**config.mk**
```make
export PLATFORM = ihp-sg13g2
export DESIGN_NAME = spi_word_sequencer
export DESIGN_NICKNAME = d
export VERILOG_FILES = /design/src/rtl/spi_word_sequencer.sv
export SDC_FILE = /design/constraint.sdc
export NUM_CORES = 1
export LEC_CHECK = 0
export CORE_MARGIN = 20
export CORE_UTILIZATION = 30
export DETAILED_ROUTE_END_ITERATION = 8
export DONT_BUFFER_PORTS = 1
export GPL_TIMING_DRIVEN = 1
export PLACE_DENSITY = 0.43
export SYNTH_ARGS = -nofsm -noshare
export SYNTH_HDL_FRONTEND = slang
export SYNTH_SLANG_ARGS = --single-unit
export TNS_END_PERCENT = 100
```
**constraint.sdc**
```tcl
create_clock -name i_Clk -period 1.6 [get_ports i_Clk]
set_input_delay 0.16 -clock i_Clk [delete_from_list [all_inputs] [get_ports i_Clk]]
set_output_delay 0.16 -clock i_Clk [all_outputs]
set_load 0.01 [all_outputs]
```
**src/rtl/spi_word_sequencer.sv**
```systemverilog
// Command stage in front of the 16-bit SPI word transmitter: buffers words in a
// small FIFO, launches each with a single start pulse, keeps the word stable
// while both bytes go out, and assembles the two returned MISO bytes.
module spi_word_sequencer #(
    parameter int unsigned FIFO_DEPTH     = 8,
    parameter int unsigned GAP_CYCLES     = 2,
    parameter int unsigned TIMEOUT_CYCLES = 1023
) (
    input  logic                          i_Clk,
    input  logic                          i_Rst_L,
    input  logic                          i_Wr_Valid,
    input  logic [15:0]                   i_Wr_Data,
    output logic                          o_Wr_Ready,
    output logic                          o_Start,
    output logic [15:0]                   o_TX_Word,
    input  logic                          i_RX_DV,
    input  logic [7:0]                    i_RX_Byte,
    output logic                          o_RX_Valid,
    output logic [15:0]                   o_RX_Word,
    output logic                          o_Busy,
    output logic [$clog2(FIFO_DEPTH):0]   o_Level,
    output logic                          o_Timeout
);

    localparam int unsigned PtrW  = $clog2(FIFO_DEPTH);
    localparam int unsigned LvlW  = PtrW + 1;
    localparam int unsigned GapW  = $clog2(GAP_CYCLES + 1);
    localparam int unsigned WaitW = $clog2(TIMEOUT_CYCLES + 1);

    localparam logic [LvlW-1:0]  LevelFull = LvlW'(FIFO_DEPTH);
    localparam logic [GapW-1:0]  GapLast   = GapW'(GAP_CYCLES - 1);
    localparam logic [WaitW-1:0] WaitLast  = WaitW'(TIMEOUT_CYCLES - 1);

    typedef enum logic [2:0] {
        StIdle,
        StStart,
        StWaitLo,
        StWaitHi,
        StGap
    } state_e;

    state_e            state_q, state_d;
    logic [15:0]       mem [FIFO_DEPTH];
    logic [PtrW-1:0]   wr_ptr_q, rd_ptr_q;
    logic [LvlW-1:0]   level_q;
    logic [GapW-1:0]   gap_cnt_q, gap_cnt_d;
    logic [WaitW-1:0]  wait_cnt_q, wait_cnt_d;
    logic [7:0]        low_q, low_d;
    logic [15:0]       tx_word_q;
    logic [15:0]       rx_word_q, rx_word_d;
    logic              rx_valid_q, rx_valid_d;
    logic              timeout_q, timeout_d;
    logic              push, pop, full;

    // Ready comes from the registered level, so a push while full is dropped
    // even when a pop happens on the same edge.
    assign full       = (level_q == LevelFull);
    assign push       = i_Wr_Valid && !full;

    assign o_Wr_Ready = !full;
    assign o_Start    = (state_q == StStart);
    assign o_Busy     = (state_q != StIdle);
    assign o_TX_Word  = tx_word_q;
    assign o_RX_Valid = rx_valid_q;
    assign o_RX_Word  = rx_word_q;
    assign o_Level    = level_q;
    assign o_Timeout  = timeout_q;

    // FIFO storage; contents need no reset since pointers and level do.
    always_ff @(posedge i_Clk) begin
        if (push) begin
            mem[wr_ptr_q] <= i_Wr_Data;
        end
    end

    // Next-state, counters and receive assembly.
    always_comb begin
        state_d    = state_q;
        gap_cnt_d  = gap_cnt_q;
        wait_cnt_d = wait_cnt_q;
        low_d      = low_q;
        rx_word_d  = rx_word_q;
        rx_valid_d = 1'b0;
        timeout_d  = timeout_q;
        pop        = 1'b0;
        case (state_q)
            StIdle: begin
                // After an abort the transmitter byte phase is unknown: hold off.
                if ((level_q != '0) && !timeout_q) begin
                    pop     = 1'b1;
                    state_d = StStart;
                end
            end
            StStart: begin
                wait_cnt_d = '0;
                state_d    = StWaitLo;
            end
            StWaitLo: begin
                if (i_RX_DV) begin
                    low_d      = i_RX_Byte;
                    wait_cnt_d = '0;
                    state_d    = StWaitHi;
                end else if (wait_cnt_q == WaitLast) begin
                    timeout_d = 1'b1;
                    state_d   = StIdle;
                end else begin
                    wait_cnt_d = wait_cnt_q + WaitW'(1);
                end
            end
            StWaitHi: begin
                if (i_RX_DV) begin
                    rx_word_d  = {i_RX_Byte, low_q};
                    rx_valid_d = 1'b1;
                    wait_cnt_d = '0;
                    gap_cnt_d  = '0;
                    state_d    = StGap;
                end else if (wait_cnt_q == WaitLast) begin
                    timeout_d = 1'b1;
                    state_d   = StIdle;
                end else begin
                    wait_cnt_d = wait_cnt_q + WaitW'(1);
                end
            end
            StGap: begin
                if (gap_cnt_q == GapLast) begin
                    state_d = StIdle;
                end else begin
                    gap_cnt_d = gap_cnt_q + GapW'(1);
                end
            end
            default: state_d = StIdle;
        endcase
    end

    // State, FIFO bookkeeping and output registers.
    always_ff @(posedge i_Clk) begin
        if (!i_Rst_L) begin
            state_q    <= StIdle;
            wr_ptr_q   <= '0;
            rd_ptr_q   <= '0;
            level_q    <= '0;
            gap_cnt_q  <= '0;
            wait_cnt_q <= '0;
            low_q      <= '0;
            tx_word_q  <= '0;
            rx_word_q  <= '0;
            rx_valid_q <= 1'b0;
            timeout_q  <= 1'b0;
        end else begin
            state_q    <= state_d;
            gap_cnt_q  <= gap_cnt_d;
            wait_cnt_q <= wait_cnt_d;
            low_q      <= low_d;
            rx_word_q  <= rx_word_d;
            rx_valid_q <= rx_valid_d;
            timeout_q  <= timeout_d;
            if (push) begin
                wr_ptr_q <= wr_ptr_q + PtrW'(1);
            end
            if (pop) begin
                rd_ptr_q  <= rd_ptr_q + PtrW'(1);
                // Held until the next pop; the transmitter re-reads the high byte.
                tx_word_q <= mem[rd_ptr_q];
            end
            case ({push, pop})
                2'b10:   level_q <= level_q + LvlW'(1);
                2'b01:   level_q <= level_q - LvlW'(1);
                default: level_q <= level_q;
            endcase
        end
    end

endmodule

```
==> flow_summary.ini <==
[critical_path]
rr_worst_depth = 5
r2r_start = o_Level[1]
r2r_setup_slack_ns = 0.29
cp-end-kind = output pin
cp_slowest_cell = dfrbpq_1
crit_path_start_kind = flip-flop
crit_path_cell_trace = buf_1 > nor2_2 > buf_1 > nand2_1
critPathKind = reg -> out
cp_common_cell = buf_1
crit_family = simple AND/OR/NAND/NOR gates
cp.required_ns = 1.44
crit_path_max_incr_delay_ns = 0.23
path_max_fanout = 7
worst_ep_arrival_time_ns = 1.23
reg2reg_to = mem[1][5]
cp.buffers_inverters = 2

[synthesis]
yosys_warnings = 1
syn-cell-area_um2 = 16700
ys_ff_latch = 195
syn_inst = 711
ys_types = 36
yosysSeqAreaShare_pct = 57.3
syn_avg_cell_area_um2 = 23.4

[clock_network]
clk_latency_ns = 0.37
h-tree-depth = 5
tritoncts = built
cts_buffer_depth = 3
cts_buffers = 49
clkSlewWorstSetupHoldPaths_ns = 0.03
root_buffer = buf_8
cts.sinks = 195

[run_status]
status = finished with violations
violations = fanout limit

[routing]
first_iter_violations = 151
firstDrtPassIters = 4
metal2_length_um = 15800
drcViolationCount = 0
metal4WireLength_um = 141
route.metal3.wl_um = 14700
top_layer = Metal5
wl_per_cell_um = 31.0
vias = 5632
route.antenna.remaining_nets = 0
wirelength_um = 30700
viasPerCell = 5.69

[floorplan]
dieHeight_um = 276
taps = 0
rows = 61
fp.dieW_um = 276
die_area_um2 = 76000
ios = 69
start_util_pct = 30.7
coreArea_um2 = 54200

[sta]
hold_violations = 0
slew_viol_final = 0
max_freq_ghz = 0.722
finalClockSkew_ns = 0.00622
fin_crit_sh_pct = 86.6
worstMarginPinSlew_ns = 0.393
drv_fanout = 1
setup-tns-final_ns = 0
whs_ns = 0.0704
relSlewSlack_pct = 84.3
final.min_clock_period_ns = 1.39
finalSetupViolations = 0
rsz0062_at_grt = false

[final_layout]
areaGrowthSynthToFinish_pct = 18.8
fin_nets = 1016
fin_util_pct = 36.5
drive_gt1_share_pct = 7.89
n_antenna_cell = 0

[hold_path]
whs_path_depth = 4
hold_end = state_q[1]
hp-class = in -> reg
hold_start = i_RX_DV

[run]
maxCapViolations = 0

[global_routing]
antenna_found_initial = 1
grt_start_max_net_pins = 21
grt_pass1_vias = 6287
overflow = 0
grt.total_usage_pct = 5.37
grt_pass1_wl_um = 46200

[pwr]
p_leak_uw = 2.27
ir_worst_vdd_v = 0.0280
p_per_area_nw_per_um2 = 758

[placed_design]
gp_congestion = 0.484
dpl.hpwl_um = 21700
io_buffers = 0
## worst register-to-register path: cells and delay by family (launching register included)
kind | cells | stage delay (ns)
AOI/OAI and AO/OA | 1 | 0.15
buffers and inverters | 1 | 0.24
DFF | 1 | 0.21
muxes | 1 | 0.17
and+or+nand+nor | 2 | 0.42
## routing by layer
metal / GRT usage, % / vias to the layer above
Metal2: 12.3 / 2541
Metal4: 0 / 2
Metal1: - / 3069
Metal5: 0 / -
Metal3: 9.46 / 20
## placed cells by master, fill, tap and decap left out, drive strengths merged, types with 5 or more instances in the layout
cell type	instances
inv	13
a21oi	69
nor2b	18
nand3	14
dlygate4sd3	28
tiehi	195
nand2	48
nand2b	13
nor2	25
xnor2	8
o21ai	22
buf	127
mux4	32
dfrbpq	195
or4	5
nand4	9
mux2	134
nor4	9
## synthesized netlist by cell type
| library cell | count | area share, % |
|---|---|---|
| or2_1 | 4 | 0.22 |
| nor2_2 | 2 | 0.13 |
| buf_2 | 7 | 0.38 |
| a21oi_1 | 68 | 3.7 |
| mux2_1 | 134 | 15 |
| buf_8 | 14 | 2.0 |
| buf_4 | 16 | 1.4 |
| nor2b_1 | 17 | 0.93 |
| inv_1 | 10 | 0.33 |
| and3_1 | 1 | 0.076 |
| o21ai_1 | 22 | 1.2 |
| a21oi_2 | 1 | 0.087 |
| nor3_1 | 2 | 0.11 |
| mux4_1 | 32 | 7.3 |
| nand3b_1 | 4 | 0.30 |
| a221oi_1 | 1 | 0.087 |
| dfrbpq_1 | 195 | 57 |
| nand4_1 | 9 | 0.59 |
| nor3_2 | 1 | 0.098 |
| xor2_1 | 2 | 0.17 |
| tiehi | 1 | 0.044 |
| nand2b_1 | 13 | 0.71 |
| nand3_1 | 14 | 0.76 |
| nor4_1 | 4 | 0.26 |
| or3_1 | 1 | 0.076 |
| nor2_1 | 23 | 1.0 |
| a21o_1 | 3 | 0.23 |
| nand2_1 | 48 | 2.1 |
| a22oi_1 | 1 | 0.065 |
| buf_1 | 37 | 1.6 |
| and2_1 | 4 | 0.22 |
| and4_1 | 1 | 0.087 |
| or4_1 | 5 | 0.44 |
| xnor2_1 | 8 | 0.70 |
| nor2b_2 | 1 | 0.076 |
| nor4_2 | 5 | 0.65 |
## cell type report
cell class / count / area (um2)
Inverter: 10 / 54.4
Multi-Input combinational cell: 431 / 6160
Fill cell: 3349 / 34400
Clock buffer: 49 / 1500
Tie cell: 195 / 1420
Clock inverter: 3 / 16.3
Sequential cell: 195 / 9550
Timing Repair Buffer: 106 / 1100
## through the flow
step	cell area (um2)	total power (uW)	instances	setup WS, ns
6_report	19800	15000	989	0.214
3_3_place_gp	17800	10500	906	0.265
2_1_floorplan	18100	10100	905	0.444
5_1_grt	19800	15700	989	0.0914
4_1_cts	19800	15200	986	0.0594
3_5_place_dp	17800	10500	906	0.241
## report_power, final
| part | internal [uW] | switching, uW |
|---|---|---|
| clock | 2970 | 1550 |
| sequential | 7780 | 380 |
| combinational | 1310 | 1020 |
| total | 12100 | 2950 |
## sequential cells by signal, summed over array words and instances, names as in the netlist
signal and count:
gap_cnt_q 2, wait_cnt_q 10, state_q 3, o_RX_Word 16, o_RX_Valid 1, wr_ptr_q 3
low_q 8, rd_ptr_q 3, mem 128, o_Timeout 1, o_TX_Word 16, o_Level 4
## logic make-up after synthesis
logic type | Yosys count | synth area share (%)
AOI/OAI and AO/OA | 96 | 5.37
xor gates and xnor gates | 10 | 0.871
buffers and inverters | 84 | 5.69
DFF | 195 | 57.3
muxes | 166 | 21.9
other | 1 | 0.0435
and+or+nand+nor | 159 | 8.82
## how the worst max path moves through the flow
stage / cells after the start / to / from
final: 4 / o_Busy / state_q[1]
after global routing: 4 / o_Busy / state_q[1]
after CTS: 4 / o_Busy / state_q[1]
after detailed placement: 6 / o_TX_Word[0] / rd_ptr_q[0]
after global placement: 6 / o_TX_Word[0] / rd_ptr_q[0]
after floorplan: 8 / mem[2][10] / o_Level[0]
## timing repair
| item | CTS | global route |
|---|---|---|
| setup buffers | 0 | 0 |
| hold buffers | 28 | 0 |
| setup endpoints to repair | 0 | 1 |
| endpoints found under the hold margin | 166 | 0 |
| resized for setup | 0 | 1 |
Note: power is estimated with default switching activity, not from simulation.
